[src/rtl/instr_mem_loadable.sv]
// instr_mem_loadable: loadable instruction memory for the 19-bit CPU.
// Self-clears after reset, then serves registered 1-cycle fetches with a
// stall/flush handshake and accepts program-load writes.
// Optional feature macro: IMEM_PARITY_EN (per-word even parity, f_perr,
// ld_par_inv error injection).
module instr_mem_loadable #(
  parameter int DATA_W = 19,
  parameter int ADDR_W = 19,
  parameter int DEPTH  = 128
) (
  input  logic              clk,
  input  logic              rst,
  input  logic              f_req,
  input  logic [ADDR_W-1:0] f_addr,
  input  logic              f_stall,
  input  logic              f_flush,
  output logic              f_ready,
  output logic              f_valid,
  output logic [DATA_W-1:0] f_instr,
  output logic              f_fault,
  input  logic              ld_en,
  input  logic [ADDR_W-1:0] ld_addr,
  input  logic [DATA_W-1:0] ld_data,
`ifdef IMEM_PARITY_EN
  input  logic              ld_par_inv,
  output logic              f_perr,
`endif
  output logic              ld_ready,
  output logic              ld_err,
  output logic              init_done
);

  localparam int IDX_W = $clog2(DEPTH);
  localparam logic [IDX_W-1:0] CNT_LAST = IDX_W'(DEPTH - 1);
  // one extra bit so DEPTH == 2**ADDR_W still compares correctly
  localparam logic [ADDR_W:0] DEPTH_L = (ADDR_W+1)'(DEPTH);

  typedef enum logic {S_CLEAR, S_RUN} state_t;

  state_t             state;
  logic [IDX_W-1:0]   clr_cnt;
  logic [DATA_W-1:0]  mem [DEPTH];
`ifdef IMEM_PARITY_EN
  logic               par_mem [DEPTH];
  logic               wr_par;
`endif

  logic               run, f_in_rng, ld_in_rng, ld_ok, accept, byp;
  logic [IDX_W-1:0]   f_idx, ld_idx, wr_idx;
  logic               wr_en;
  logic [DATA_W-1:0]  wr_data, rd_data;

  assign run       = (state == S_RUN);
  assign f_in_rng  = ({1'b0, f_addr}  < DEPTH_L);
  assign ld_in_rng = ({1'b0, ld_addr} < DEPTH_L);
  assign f_idx     = f_addr[IDX_W-1:0];
  assign ld_idx    = ld_addr[IDX_W-1:0];
  assign ld_ok     = run & ld_en & ld_in_rng;
  assign f_ready   = run & ~(f_valid & f_stall);
  assign accept    = f_req & f_ready;
  // same-cycle load to the fetched address: forward the load data
  assign byp       = ld_ok & (ld_addr == f_addr);
  assign rd_data   = byp ? ld_data : mem[f_idx];
  assign ld_ready  = init_done;

  // sequencer: CLEAR walks every word once, then RUN until next reset
  always_ff @(posedge clk) begin
    if (!rst) begin
      state     <= S_CLEAR;
      clr_cnt   <= '0;
      init_done <= 1'b0;
    end else if (state == S_CLEAR) begin
      clr_cnt <= clr_cnt + 1'b1;
      if (clr_cnt == CNT_LAST) begin
        state     <= S_RUN;
        init_done <= 1'b1;
      end
    end
  end

  // single write port shared by the clear sweep and program loads
  always_comb begin
    wr_en   = 1'b0;
    wr_idx  = ld_idx;
    wr_data = ld_data;
`ifdef IMEM_PARITY_EN
    wr_par  = (^ld_data) ^ ld_par_inv;
`endif
    if (rst && state == S_CLEAR) begin
      wr_en   = 1'b1;
      wr_idx  = clr_cnt;
      wr_data = '0;
`ifdef IMEM_PARITY_EN
      wr_par  = 1'b0;
`endif
    end else if (rst && ld_ok) begin
      wr_en = 1'b1;
    end
  end

  // storage array
  always_ff @(posedge clk) begin
    if (wr_en) begin
      mem[wr_idx] <= wr_data;
`ifdef IMEM_PARITY_EN
      par_mem[wr_idx] <= wr_par;
`endif
    end
  end

  // fetch output register and load error pulse
  always_ff @(posedge clk) begin
    if (!rst) begin
      f_valid <= 1'b0;
      f_instr <= '0;
      f_fault <= 1'b0;
      ld_err  <= 1'b0;
`ifdef IMEM_PARITY_EN
      f_perr  <= 1'b0;
`endif
    end else begin
      ld_err <= run & ld_en & ~ld_in_rng;
      if (accept) begin
        f_valid <= 1'b1;
        f_instr <= f_in_rng ? rd_data : '0;
        f_fault <= ~f_in_rng;
`ifdef IMEM_PARITY_EN
        if (!f_in_rng)  f_perr <= 1'b0;
        else if (byp)   f_perr <= ld_par_inv;
        else            f_perr <= par_mem[f_idx] ^ (^mem[f_idx]);
`endif
      end else if (f_flush || !f_stall) begin
        // a stalled valid word holds; anything else drops valid
        f_valid <= 1'b0;
      end
    end
  end

endmodule

[config.mk]
export PLATFORM = ihp-sg13g2
export DESIGN_NAME = instr_mem_loadable
export DESIGN_NICKNAME = d
export VERILOG_FILES = /design/src/rtl/instr_mem_loadable.sv
export SDC_FILE = /design/constraint.sdc
export NUM_CORES = 2
export LEC_CHECK = 0
export ABC_AREA = 1
export BUFFER_PORTS_ARGS = -buffer_cell sg13g2_buf_2
export CAP_MARGIN = 20
export CORE_ASPECT_RATIO = 0.75
export CORE_MARGIN = 22
export CORE_UTILIZATION = 59
export CTS_BUF_LIST = sg13g2_buf_8
export DETAILED_ROUTE_END_ITERATION = 16
export PLACE_DENSITY_LB_ADDON = 0.12
export SETUP_SLACK_MARGIN = 0.2
export SKIP_CTS_REPAIR_TIMING = 1
export SLEW_MARGIN = 25
export SYNTH_ARGS = -nofsm -noshare
export SYNTH_HDL_FRONTEND = slang
export SYNTH_SLANG_ARGS = --single-unit
export TNS_END_PERCENT = 30
[constraint.sdc]
create_clock -name clk -period 1.88 [get_ports clk]
set_clock_uncertainty 0.2 [all_clocks]
set_input_delay 0 -clock clk [delete_from_list [all_inputs] [get_ports clk]]
set_output_delay 0 -clock clk [all_outputs]
set_load 0.005 [all_outputs]
==> impl_results.md <==
- Die area: approximately 0.44 sq mm
- Total power: 115 mW
- Worst Max-Slew Pin Slew: 474 ps
- CP Max Fanout: 8
- Clock Sink Count: 2463
- Well Taps: 0
- Initial core utilization: 59.1%
- HPWL after DPL: 432000 um
- First-pass GRT wire length: 806000 um
- WP data arrival: 2310 ps
- PD cells: roughly 410 mW/mm^2
- TritonCTS clock tree: done
- First drt pass iteration count: 5
- Area grow syn2layout: 22.2%
- Largest net degree at the start of global routing: 9
- # rows: 142
- Pins Over Slew Limit: 0
- Pre-CTS setup slack: -867 ps
- Reg clk slew, reported paths: around 40 ps
- Sequential area share after synthesis: 53.1%
- Via Count: 110000
- Final Hold Fails: 0
- Synth Register Bits: 2463
- DRC Markers: 0
- Core area: 0.385 sq mm
- Post-Syn Area: 0.227 sq mm
- Via density per instance: 5.80
- I/O pin count: between 80 and 90
- Share of cells above drive strength 1: 13.8%
- GRT overflow: 0
- Slew margin rel.: 81.1%
- Mapped Cells: roughly 14000
- F_max: 467 MHz
- Minimum clock period: around 2100 ps
- Area of the multi-input gates: between 0.08 and 0.09 sq mm
- Mux cell area share after synthesis: 0%
- Static Leakage: 8410 nW
- Die Ht: 582 um
- Max_cap viols: 0
- VDD IR-drop max: 26000 uV
- Complex-gate fraction of the synthesized area: 13.9%
- Worst Setup End Kind: flop
- Simple-Gate Fraction of Synth Area: between 20% and 30%
- Yosys warns: 1
- Unrepaired setup endpoints after global routing: true
- Final Wtd Congestion: 0.505
- Initial DRC count: between 6000 and 7000
- CTS Buf Count: 381
- Worst skew pair latency: 500 ps
- Violated checks: setup timing
- XOR/XNOR share of the synthesized area: 0.0894%
- HP Class: input port to flop
- Initial antenna violation count: 2
- Period utilization: 114%
- Fill cells: 17900
- Largest buffer count on any clock path: 4
- Final nets: between 15000 and 20000
- Hold_ws: 70.0 ps
- Netlist cell types: 34
- Max-fanout violation count: 0
- Clock Root Buffer: buf_8
- R2R setup slack: -170 ps
- Register area: 0.121 sq mm
- Setup Viol. Count Final: between 1500 and 2000
- Die X: 761 um
- CTS H-tree lvls: 6
- CP startpoint kind: input port
- Status: finished with violations
- Detail Route Antenna Nets: 0
- Diodes inserted: 0
- Wirelength per Cell: 29.4 um
- Crit Path Class: input port to flop
- Slack of the critical path: -262 ps
- # port buffers: just under 90
- All-Layer GR Usage: 15.4%
- Post-Syn Area per Cell: around 16 sq um
- Largest family of logic cells by synthesized area: simple AND/OR/NAND/NOR gates
- DRT Wirelength: 554000 um
- Vias in the first global route: 108000
- Worst path required time: 2040 ps
-- cell usage after synthesis (all sizes together) --
cell	number	area [sq um]
inv	607	3330
nand2	3718	27700
a21oi	565	5150
nand4	6	65.3
a221oi	4	58.1
nand3	1587	14400
and2	9	83.5
a21o	3	38.1
nor3	35	325
nand3b	117	1490
xor2	2	29.0
xnor2	12	174
dfrbpq	2463	121000
nor4	6	65.3
o21ai	2906	26400
tiehi	1	7.26
a22oi	4	43.4
nor2b	5	45.4
nor2	257	1890
nand2b	560	5090
buf	1414	20400
-- cell families (layout without fill, tap and decap cells) --
| kind of cell | Yosys count | in the layout |
|---|---|---|
| and+or+nand+nor | 6300 | 6300 |
| xor gates and xnor gates | 14 | 14 |
| AOI/OAI and AO/OA | 3482 | 3482 |
| other | 1 | 2463 |
| DFF | 2463 | 2463 |
| buffers and inverters | 2021 | 4149 |
-- state kept, by name (all words and copies together), names as in the netlist --
signal,cells
clr_cnt,7
run,1
ld_err,1
f_fault,1
f_valid,1
mem,2432
f_instr,19
init_done,1
-- worst paths after layout --
path,cells past startpoint,start,end
hold reg to reg,2,mem[126][2]$_DFFE_PP_,mem[126][2]$_DFFE_PP_
setup / recovery,19,f_addr[0],f_instr[10]$_SDFFE_PN0P_
setup reg to reg,14,mem[123][10]$_DFFE_PP_,f_instr[10]$_SDFFE_PN0P_
hold / removal,7,rst,mem[104][8]$_DFFE_PP_
-- metrics by stage --
step	util, %	std cells	cell area, sq um	TNS [ps]
6_report	72.2	18900	278000	-57410
5_1_grt	72.2	18900	278000	-348290
4_1_cts	71.6	18800	276000	-299450
3_5_place_dp	69.2	18400	266000	-254960
3_3_place_gp	69.2	18400	266000	-203390
2_1_floorplan	-	16700	245000	0
-- cells in the final DEF (no fill, tap or decap), types with 2 or more instances in the layout --
cell type	synthesis	final
xnor2_1	12	12
nor2_2	7	19
a21o_1	3	3
nand3_1	1587	1587
dfrbpq_1	2463	2459
nand2_1	3527	3513
buf_8	320	1088
nor2_1	250	238
nand3b_1	117	117
buf_1	292	1111
inv_1	598	594
nor2b_1	5	5
o21ai_1	2906	2906
nand2b_2	2	2
tiehi	1	2463
buf_16	39	81
nand2_2	191	205
and2_2	1	8
nor3_2	1	2
nor3_1	34	33
nand2b_1	558	558
dlygate4sd3_1	0	83
a21oi_1	561	558
inv_2	7	12
nor4_1	6	6
a22oi_1	4	4
buf_4	376	610
dfrbpq_2	0	4
a21oi_2	4	7
buf_2	387	568
nand4_1	6	6
xor2_1	2	2
a221oi_1	4	4
-- where the power goes --
group,internal [mW],switching [mW],total [mW]
clock,15.4,13.7,29.1
sequential,75.1,1.09,76.2
combinational,3.86,5.89,9.75
total,94.4,20.7,115
-- worst max-delay path, stage by stage --
cell,delay (ps)
buf_2,210
inv_2,80
buf_8,140
buf_4,130
buf_4,90
buf_2,120
nand2b_1,70
nand3_1,70
nand2_1,50
nand2_1,50
nand3_1,80
buf_4,120
nand3_1,150
nand3_1,150
nand3_1,400
buf_4,180
nand3_1,50
nand2_1,50
a21oi_1,80
-- routing by layer --
metal	global-route usage, %	wire (um)	vias up
Metal5	0.0431	1050	-
Metal4	0.502	29000	65
Metal3	27.3	264000	3527
Metal2	34.6	260000	50100
Metal1	-	-	55800
-- area by class of cell --
cell class              instances  area share [%]
flip-flops and latches       2463            43.4
multi-input cells            9796            29.9
repair buffers               3148            15.7
tie cells                    2463            6.44
clock buffers                 393            3.34
inverters                     607            1.20
clock inverters                 1         0.00196
Power figures use the tool's default switching activity.
